`src/rtl/jtag_scan_master.sv`:
```
// JTAG scan master: turns IR/DR/TAP-reset commands into tms/tdi sequences and
// gathers tdo into a response word, parking the target TAP in RUN_TEST_IDLE.
module jtag_scan_master #(
    parameter int MAX_LEN  = 41,
    parameter int IR_LEN   = 6,
    parameter int RUN_IDLE = 3
) (
    input  logic               tclk,
    input  logic               rst_n,
    input  logic               cmd_valid,
    output logic               cmd_ready,
    input  logic [1:0]         cmd_type,
    input  logic [5:0]         cmd_len,
    input  logic [MAX_LEN-1:0] cmd_data,
    output logic               rsp_valid,
    input  logic               rsp_ready,
    output logic [MAX_LEN-1:0] rsp_data,
    output logic               rsp_err,
    output logic               tms,
    output logic               tdi,
    input  logic               tdo
);

    typedef enum logic [2:0] {
        S_INIT, S_IDLE, S_TRST, S_NAV, S_SHIFT, S_POST, S_RTI_WAIT, S_RESP
    } state_e;

    typedef enum logic [1:0] {
        CMD_RESET = 2'd0, CMD_IR = 2'd1, CMD_DR = 2'd2, CMD_RSVD = 2'd3
    } cmd_e;

    state_e             state_q, state_d;
    logic [5:0]         cnt_q, cnt_d;
    logic [5:0]         len_q, len_d;
    logic               is_ir_q, is_ir_d;
    logic [MAX_LEN-1:0] data_q, data_d;
    logic [MAX_LEN-1:0] rsp_data_q, rsp_data_d;
    logic               rsp_err_q, rsp_err_d;
    logic               tms_q, tms_d;
    logic               tdi_q, tdi_d;
    logic               cmd_bad;
    logic [5:0]         nav_last;

    assign cmd_bad = (cmd_type == CMD_RSVD) ||
                     ((cmd_type == CMD_DR) &&
                      ((cmd_len == 6'd0) || ({1'b0, cmd_len} > 7'(MAX_LEN))));

    // IR path walks SELECT_DR -> SELECT_IR first, so its tms preamble is one bit longer.
    assign nav_last = is_ir_q ? 6'd3 : 6'd2;

    // NOTE: every output of this block gets a default first, so no path can infer a latch.
    always_comb begin
        state_d    = state_q;
        cnt_d      = cnt_q;
        len_d      = len_q;
        is_ir_d    = is_ir_q;
        data_d     = data_q;
        rsp_data_d = rsp_data_q;
        rsp_err_d  = rsp_err_q;
        tms_d      = 1'b0;
        tdi_d      = 1'b0;

        case (state_q)
            S_INIT, S_TRST: begin
                tms_d = (cnt_q < 6'd5);
                cnt_d = cnt_q + 6'd1;
                if (cnt_q == 6'd5) begin
                    cnt_d   = '0;
                    state_d = (state_q == S_INIT) ? S_IDLE : S_RESP;
                end
            end
            S_IDLE: begin
                if (cmd_valid) begin
                    data_d     = cmd_data;
                    rsp_data_d = '0;
                    rsp_err_d  = 1'b0;
                    cnt_d      = '0;
                    is_ir_d    = (cmd_type == CMD_IR);
                    len_d      = (cmd_type == CMD_IR) ? 6'(IR_LEN) : cmd_len;
                    if (cmd_bad) begin
                        rsp_err_d = 1'b1;
                        state_d   = S_RESP;
                    end else if (cmd_type == CMD_RESET) begin
                        state_d = S_TRST;
                    end else begin
                        state_d = S_NAV;
                    end
                end
            end
            S_NAV: begin
                tms_d = (cnt_q == 6'd0) || (is_ir_q && (cnt_q == 6'd1));
                cnt_d = cnt_q + 6'd1;
                if (cnt_q == nav_last) begin
                    cnt_d   = '0;
                    state_d = S_SHIFT;
                end
            end
            S_SHIFT: begin
                tdi_d             = data_q[cnt_q];
                tms_d             = (cnt_q == len_q - 6'd1);
                rsp_data_d[cnt_q] = tdo;
                cnt_d             = cnt_q + 6'd1;
                if (cnt_q == len_q - 6'd1) begin
                    cnt_d   = '0;
                    state_d = S_POST;
                end
            end
            S_POST: begin
                tms_d = (cnt_q == 6'd0);
                cnt_d = cnt_q + 6'd1;
                if (cnt_q == 6'd1) begin
                    cnt_d   = '0;
                    state_d = (RUN_IDLE == 0) ? S_RESP : S_RTI_WAIT;
                end
            end
            S_RTI_WAIT: begin
                cnt_d = cnt_q + 6'd1;
                if (cnt_q == 6'(RUN_IDLE - 1)) begin
                    cnt_d   = '0;
                    state_d = S_RESP;
                end
            end
            S_RESP: begin
                if (rsp_ready) state_d = S_IDLE;
            end
        endcase
    end

    // NOTE: sequential state uses non-blocking assignments so all flops sample pre-edge values.
    always_ff @(posedge tclk or negedge rst_n) begin
        if (!rst_n) begin
            state_q    <= S_INIT;
            cnt_q      <= '0;
            len_q      <= '0;
            is_ir_q    <= 1'b0;
            data_q     <= '0;
            rsp_data_q <= '0;
            rsp_err_q  <= 1'b0;
        end else begin
            state_q    <= state_d;
            cnt_q      <= cnt_d;
            len_q      <= len_d;
            is_ir_q    <= is_ir_d;
            data_q     <= data_d;
            rsp_data_q <= rsp_data_d;
            rsp_err_q  <= rsp_err_d;
        end
    end

    // Launch pins on the falling edge so the target sees settled values at its rising edge.
    always_ff @(negedge tclk or negedge rst_n) begin
        if (!rst_n) begin
            tms_q <= 1'b1;
            tdi_q <= 1'b0;
        end else begin
            tms_q <= tms_d;
            tdi_q <= tdi_d;
        end
    end

    assign cmd_ready = (state_q == S_IDLE);
    assign rsp_valid = (state_q == S_RESP);
    assign rsp_data  = rsp_data_q;
    assign rsp_err   = rsp_err_q;
    assign tms       = tms_q;
    assign tdi       = tdi_q;

endmodule

```
`config.mk`:
```
export PLATFORM = ihp-sg13g2
export DESIGN_NAME = jtag_scan_master
export DESIGN_NICKNAME = d
export VERILOG_FILES = /design/src/rtl/jtag_scan_master.sv
export SDC_FILE = /design/constraint.sdc
export NUM_CORES = 1
export LEC_CHECK = 0
export BUFFER_PORTS_ARGS = -buffer_cell sg13g2_buf_2
export CORE_ASPECT_RATIO = 1.1
export CORE_MARGIN = 35
export CORE_UTILIZATION = 50
export CTS_CLUSTER_DIAMETER = 60
export DETAILED_ROUTE_END_ITERATION = 7
export HOLD_SLACK_MARGIN = 0.15
export PLACE_DENSITY = 0.77
export SYNTH_ARGS = -nofsm -noshare
export SYNTH_HDL_FRONTEND = slang
export SYNTH_SLANG_ARGS = --single-unit
```
`constraint.sdc`:
```
create_clock -name tclk -period 1.3 [get_ports tclk]
set_input_delay 0.065 -clock tclk [delete_from_list [all_inputs] [get_ports tclk]]
set_output_delay 0.065 -clock tclk [all_outputs]
set_load 0.01 [all_outputs]
```
==> qor.csv, run 1 <==
stage;metric;value;unit
outcome;run_status;complete, but fails checks;
outcome;failed_checks;max-fanout violations, negative setup slack;
route;detail_route.vias_per_cell;6.26;
worst_setup_path;worstRegToRegCells;5;
worst_setup_path;cp_required;0.82;ns
final_layout;antenna_cells_inserted;0;
clocking;numCtsBuffers;17;
clocking;ctsLongestPathBuffers;2;
sta;setup_slack;-0.444;ns
worst_setup_path;crit_path_start_kind;flop;
clocking;tritoncts;done;
yosys;netlist_instances;495;
worst_setup_path;crit_path_max_fanout;3;
worst_setup_path;cp_data_arrival_time;1.27;ns
grt;number_of_global_route_vias_before_repair;4952;
route;drt-metal2-wl;14.0;mm
power_and_ir_drop;cellLeakagePower;440;nW
sta;rsz0062_at_grt;true;
die;fp.coreArea;18200;sq um
yosys;synthesis.area_per_instance;18.8;sq um
die;rows;37;
power_and_ir_drop;power.net_switching;0.00389;W
yosys;synth.area.top_cells;sg13g2_dfrbpq_1 53%, sg13g2_mux2_1 10%, sg13g2_o21ai_1 5.0%, sg13g2_nand3_1 4.5%, sg13g2_mux4_1 4.1%;
clocking;ctsHtreeMaxLevel;4;
yosys;mappedNetlistNets;549;
route;drtAntennaViolNets;0;
grt;antenna_violations_before_repair;0;
final_layout;design.final.nets;850;
yosys;number_of_synthesis_warnings;1;
power_and_ir_drop;swShare;26.6;%
placement;place_ws;-0.482;ns
route;top_layer_used;Metal5;
min_path;beginning_of_the_worst_hold_path;rsp_data[16]$_DFFE_PN0P_;
min_path;hold-path-endpoint;rsp_data[16]$_DFFE_PN0P_;
die;die_width;200;um
route;detailroute.wirelength.metal4;1.44;mm
worst_setup_path;regToRegSetupSlack;-0.44;ns
worst_setup_path;critical_path_class;flop to flop;
power_and_ir_drop;powerDensity;1100;nW/um^2
route;dr_wl_metal3;9.45;mm
final_layout;area_delta_synth_final;42.5;%
placement;placement.cell_area;11200;sq um
sta;timing.final.hold_violations;0;
die;io_pins;100;
sta;final_max_slew_viol_count;0;
yosys;synthesis.area;9330;sq um
clocking;root_buffer;sg13g2_buf_8;
grt;maximum_number_of_pins_on_one_net_before_global_route_repair;17;
grt;total_routing_usage_reported_by_global_routing;7.72;%
route;total_iterations_of_the_first_detailed_routing_run;4;
power_and_ir_drop;power.combinational.fraction;35.3;%
yosys;yosysUniqueCellTypes;34;
route;post_drt_wl_per_cell;30.9;um
worst_setup_path;regToRegStartpoint;len_q[2]$_DFFE_PN0P_;
power_and_ir_drop;seq_power_share;45.4;%
final_layout;fin_cells;805;
route;residual_drc;0;
yosys;yosys_reg_bits;101;
route;number_of_design_rule_violations_left_by_the_first_detailed_router_iteration;297;
placement;placement.io_buffers;99;
grt;grt_first_pass_wirelength;36.7;mm
yosys;synth_top_cell_by_area;sg13g2_dfrbpq_1;
sta;maxSlewHeadroom;90.1;%
final_layout;drive_above_1_share;24.1;%
die;die_y;213;um
worst_setup_path;timing.rr.end;tms$_DFF_NN1_;
sta;hold-worst-slack;0.285;ns
yosys;synth_largest_type_area_fraction;53.1;%
placement;post-dp-hpwl;18.0;mm
sta;finalClockSkew;0.0160;ns
yosys;count_leader_synth;sg13g2_dfrbpq_1;
grt;grt_overflow;0;
worst_setup_path;crit_path_end_kind;flop;
clocking;worst_skew_pair.late_latency;0.31;ns
sta;finalSetupViolations;6;
placement;place.gp.congestion;0.543;
power_and_ir_drop;fin_total_pwr;0.0146;W
route;route.vias.total;5042;
final_layout;postLayoutCellArea;13300;sq um
yosys;ys_dominant_reg_cell;sg13g2_dfrbpq_1;
power_and_ir_drop;p_int;0.0107;W
power_and_ir_drop;irDropWorstVdd;15.8;mV
power_and_ir_drop;clockPowerShare;19.3;%
die;num_tap_cells;0;
clocking;cts.reportedPaths.clkPinSlew;0.03;ns
min_path;min_delay_path_depth;2;
route;routed_wl;24.9;mm
flow_run;max_cap_viol_count;0;
yosys;sequential_area_share_after_synthesis;53.1;%
yosys;netlist_top_cells_count;101 x sg13g2_dfrbpq_1, 53 x sg13g2_mux2_1, 51 x sg13g2_o21ai_1, 50 x sg13g2_nand2_1, 46 x sg13g2_nand3_1;
placement;dp_cells;712;
sta;pins_over_their_fanout_limit;1;
clocking;cts_num_sinks;101;
die;floorplan.initialDensity;51.3;%
min_path;hold_class;flop to flop;
die;die_footprint;42700;sq um
sta;worstMarginPinSlew;0.248;ns
==> metrics by stage <==
step                util [%]  setup TNS, ns
floorplan                  -         -0.807
global placement        61.7          -1.50
detailed placement      61.7          -2.02
CTS                     72.1          -1.13
global route            73.0          -1.80
finish                  73.0          -1.19
==> state kept, by name (all words and copies together) (netlist names), 3 cells and up <==
| signal | count |
|---|---|
| cnt_q | 6 |
| data_q | 41 |
| len_q | 6 |
| rsp_data | 41 |
| state_q | 3 |
==> worst max-delay path, cell delays in order (launching register included) <==
cell and delay, ns:
sg13g2_dfrbpq_1 0.18, sg13g2_or4_1 0.25, sg13g2_xor2_1 0.10, sg13g2_nand3b_1 0.10
sg13g2_a221oi_1 0.21, sg13g2_a22oi_1 0.12
==> worst max path at each step <==
stage	start	endpoint	cells past startpoint
after CTS	len_q[3]$_DFFE_PN0P_	tms$_DFF_NN1_	5
after global placement	cnt_q[1]$_DFFE_PN0P_	tdi$_DFF_NN0_	6
final	len_q[2]$_DFFE_PN0P_	tms$_DFF_NN1_	5
after detailed placement	cnt_q[1]$_DFFE_PN0P_	tms$_DFF_NN1_	6
after floorplan	len_q[0]$_DFFE_PN0P_	tms$_DFF_NN1_	6
after global routing	len_q[2]$_DFFE_PN0P_	tms$_DFF_NN1_	5
==> routing by layer <==
layer   up-vias  GRT usage [%]
Metal1     2444              -
Metal2     2383           21.8
Metal3      211           10.1
Metal4        4          0.319
Metal5        -              0
==> layout make-up <==
cell class	count	area, sq um
Clock buffer	17	749
Clock inverter	13	70.8
Fill cell	710	4910
Inverter	10	56.2
Multi-Input combinational cell	343	4050
Sequential cell	101	4960
Timing Repair Buffer	321	3400
==> timing repair <==
item	in CTS	in global routing
pin swaps	14	15
resized for setup	25	29
setup endpoints to repair	25	52
hold endpoints to repair	61	0
setup buffers	6	5
hold buffers	54	0
==> power by group through the flow <==
| stage | Clock, W | Combinational [W] | Sequential, W |
|---|---|---|---|
| 2_1_floorplan | 0.00000913 | 0.00263 | 0.00653 |
| 3_3_place_gp | 0.00000913 | 0.00437 | 0.00659 |
| 3_5_place_dp | 0.00000913 | 0.00452 | 0.00661 |
| 4_1_cts | 0.00284 | 0.00490 | 0.00661 |
| 5_1_grt | 0.00297 | 0.00556 | 0.00671 |
| 6_report | 0.00282 | 0.00515 | 0.00663 |
==> cell families (layout without fill, tap and decap cells) <==
group / count (synthesis) / count (layout) / synth area share, %
simple gates: 194 / 194 / 18.6
flops: 101 / 101 / 53.1
compound gates: 77 / 77 / 7.92
mux: 63 / 63 / 14.4
buf+inv: 51 / 361 / 4.61
xor+xnor: 9 / 9 / 1.40
==> layout by cell type, fill, tap and decap left out, drive strengths merged, types with 3 or more instances in the layout <==
cell	instances
nor2	18
nor3	11
nand4	6
xor2	5
inv	23
a21oi	12
nor2b	19
dlygate4sd3	54
dfrbpq	101
xnor2	4
mux4	10
nand3	46
o21ai	51
buf	284
mux2	53
nand3b	3
and2	16
a21o	4
a22oi	8
nand2	50
nor4	3
and3	4
nand2b	12
(Power assumes the default switching activity.)
==> run 2: changes to the inputs <==
- PLACE_DENSITY: 0.77 -> 0.74
- clock period: 1.3 -> 1.7 ns (I/O delays scaled with it)
==> run 2 against run 1 <==
The flow still finishes with violations (max-fanout violations, negative setup slack). Clock power decreased by 23%. Flip-flop and latch count is the same. Register-to-register slack gained 0.16 ns. Sequential power down 23%. Cell count is 6.8% lower. Worst hold slack got worse by 0.12 ns. Via count down 8.2%. Critical path type unchanged. Largest cell class unchanged.
==> qor.csv, run 2 (synthesis gave the netlist of run 1 again) <==
stage;metric;value;unit;change
outcome;run_status;complete, but fails checks;;unchanged
outcome;failed_checks;max-fanout violations, negative setup slack;;unchanged
worst_setup_path;regToRegSetupSlack;-0.29;ns;was -0.44 ns
clocking;tritoncts;done;;unchanged
final_layout;final.fill_count;775;;was 710
clocking;cts.reportedPaths.clkPinSlew;0.04;ns;was 0.03 ns
worst_setup_path;cp_data_arrival_time;1.33;ns;was 1.27 ns
sta;maxSlewHeadroom;87.7;%;was 90.1%
clocking;numCtsBuffers;17;;unchanged
final_layout;regArea;4950;sq um;was 4960 sq um
grt;number_of_global_route_vias_before_repair;4636;;was 4952
sta;finalClockSkew;0.0275;ns;was 0.0160 ns
final_layout;fin_cells;750;;was 805
grt;maximum_number_of_pins_on_one_net_before_global_route_repair;17;;unchanged
route;total_iterations_of_the_first_detailed_routing_run;4;;unchanged
die;die_width;200;um;unchanged
placement;place.gp.congestion;0.545;;was 0.543
final_layout;multiInputGateArea;3990;sq um;was 4050 sq um
flow_run;max_cap_viol_count;0;;unchanged
min_path;hold_class;primary input to flop;;was flop to flop
placement;dp_cells;663;;was 712
sta;hold-worst-slack;0.167;ns;was 0.285 ns
route;number_of_design_rule_violations_left_by_the_first_detailed_router_iteration;305;;was 297
worst_setup_path;crit_path_end_kind;flop;;unchanged
power_and_ir_drop;powerDensity;845;nW/um^2;was 1100 nW/um^2
final_layout;most_frequent_cells_in_the_layout;118 x sg13g2_buf_2, 99 x sg13g2_dfrbpq_1, 89 x sg13g2_buf_1;;was 124 x sg13g2_buf_1, 121 x sg13g2_buf_2, 96 x sg13g2_dfrbpq_1
power_and_ir_drop;irDropWorstVdd;7.71;mV;was 15.8 mV
placement;post-dp-hpwl;17.3;mm;was 18.0 mm
final_layout;postLayoutCoreUtil;69.0;%;was 73.0%
final_layout;design.final.nets;795;;was 850
route;drtAntennaViolNets;0;;unchanged
placement;place_ws;-0.316;ns;was -0.482 ns
clocking;root_buffer;sg13g2_buf_8;;unchanged
final_layout;antenna_cells_inserted;0;;unchanged
placement;placement.cell_area;10800;sq um;was 11200 sq um
sta;timing.final.hold_violations;0;;unchanged
worst_setup_path;crit_path_start_kind;flop;;unchanged
die;die_footprint;42700;sq um;unchanged
die;rows;37;;unchanged
placement;placement.io_buffers;99;;unchanged
sta;pins_over_their_fanout_limit;1;;unchanged
power_and_ir_drop;cellLeakagePower;469;nW;was 440 nW
route;post_drt_wl_per_cell;30.2;um;was 30.9 um
worst_setup_path;crit_path_max_fanout;5;;was 3
die;floorplan.initialDensity;51.3;%;unchanged
final_layout;most_common_library_cell_in_the_layout_ignoring_fill_and_taps;sg13g2_buf_2;;was sg13g2_buf_1
final_layout;area_delta_synth_final;34.7;%;was 42.5%
sta;rsz0062_at_grt;true;;unchanged
die;io_pins;100;;unchanged
die;die_y;213;um;unchanged
grt;grt_first_pass_wirelength;33.8;mm;was 36.7 mm
route;route.vias.total;4630;;was 5042
clocking;cts_num_sinks;101;;unchanged
final_layout;drive_above_1_share;21.1;%;was 24.1%
route;residual_drc;0;;unchanged
grt;antenna_violations_before_repair;0;;unchanged
worst_setup_path;cp_required;1.04;ns;was 0.82 ns
sta;final_max_slew_viol_count;0;;unchanged
route;detail_route.vias_per_cell;6.17;;was 6.26
grt;grt_overflow;0;;unchanged
sta;finalSetupViolations;2;;was 6
route;routed_wl;22.6;mm;was 24.9 mm
grt;total_routing_usage_reported_by_global_routing;7.03;%;was 7.72%
sta;worstMarginPinSlew;0.307;ns;was 0.248 ns
die;fp.coreArea;18200;sq um;unchanged
worst_setup_path;critical_path_class;flop to flop;;unchanged
clocking;ctsLongestPathBuffers;2;;unchanged
final_layout;postLayoutCellArea;12600;sq um;was 13300 sq um
die;num_tap_cells;0;;unchanged
sta;setup_slack;-0.286;ns;was -0.444 ns
clocking;ctsHtreeMaxLevel;4;;unchanged
clocking;worst_skew_pair.late_latency;0.32;ns;was 0.31 ns
[run 2: cell types whose count changed in the layout (fill, tap and decap cells not counted), moves of 3 or more]
| cell | change |
|---|---|
| sg13g2_buf_8 | -14 |
| sg13g2_nor2_1 | +3 |
| sg13g2_nor2_2 | -3 |
| sg13g2_nor3_2 | -3 |
| sg13g2_buf_1 | -35 |
| sg13g2_nor2b_2 | -4 |
| sg13g2_nor2b_1 | +4 |
| sg13g2_buf_2 | -3 |
| sg13g2_dlygate4sd3_1 | -3 |
| sg13g2_nor3_1 | +3 |
| sg13g2_dfrbpq_1 | +3 |
| sg13g2_dfrbpq_2 | -3 |
[run 2: critical path, cell delays in order, from the launching register on]
cell and delay (ns):
sg13g2_dfrbpq_1 0.19, sg13g2_buf_2 0.11, sg13g2_nor3_1 0.17, sg13g2_nor2b_1 0.15
sg13g2_a21oi_1 0.06, sg13g2_a221oi_1 0.10, sg13g2_buf_2 0.12, sg13g2_buf_1 0.07
sg13g2_a22oi_1 0.06
[run 2: final cells by class]
| type | instances | area share [%] |
|---|---|---|
| sequential | 101 | 39.4 |
| multi-input combinational | 343 | 31.8 |
| timing repair buffer | 266 | 21.8 |
| clock buffer | 17 | 5.97 |
| clock inverter | 13 | 0.563 |
| inverter | 10 | 0.433 |
[run 2: repair_timing]
item	4_1_cts	5_1_grt
setup buffers	11	4
hold endpoints to repair	55	0
pin swaps	7	7
hold buffers	51	0
endpoints found under the setup margin	2	11
gates resized for setup	5	9
[run 2: power breakdown]
group / total (W) / internal [W] / switching, W
clock: 0.00216 / 0.00143 / 0.000726
combinational: 0.00336 / 0.00178 / 0.00158
sequential: 0.00509 / 0.00465 / 0.000442
total: 0.0106 / 0.00786 / 0.00275
[run 2: metrics by stage]
| stage | TNS, ns | total power, W |
|---|---|---|
| finish | -0.489 | 0.0106 |
| global route | -0.657 | 0.0111 |
| floorplan | -0.407 | 0.00701 |
| CTS | -1.25 | 0.0106 |
| detailed placement | -0.563 | 0.00825 |
| global placement | -0.338 | 0.00814 |
[run 2: final timing paths]
| check | start | end | depth (start not counted) |
|---|---|---|---|
| setup / recovery | len_q[1]$_DFFE_PN0P_ | tms$_DFF_NN1_ | 8 |
| hold / removal | rsp_ready | state_q[1]$_DFFE_PN0P_ | 4 |
| setup reg to reg | len_q[1]$_DFFE_PN0P_ | tms$_DFF_NN1_ | 8 |
| hold reg to reg | rsp_data[8]$_DFFE_PN0P_ | rsp_data[8]$_DFFE_PN0P_ | 2 |
| max in group asynchronous | rst_n | data_q[8]$_DFFE_PN0P_ | 5 |
| min in group asynchronous | rst_n | rsp_data[34]$_DFFE_PN0P_ | 2 |
[run 2: per-layer routing]
layer | share of wire, % | wire (um) | GRT usage [%]
Metal2 | 56 | 12700 | 18.7
Metal3 | 41 | 9240 | 10.2
Metal4 | 2.7 | 618 | 0.0926
Metal5 | 0.10 | 23 | 0
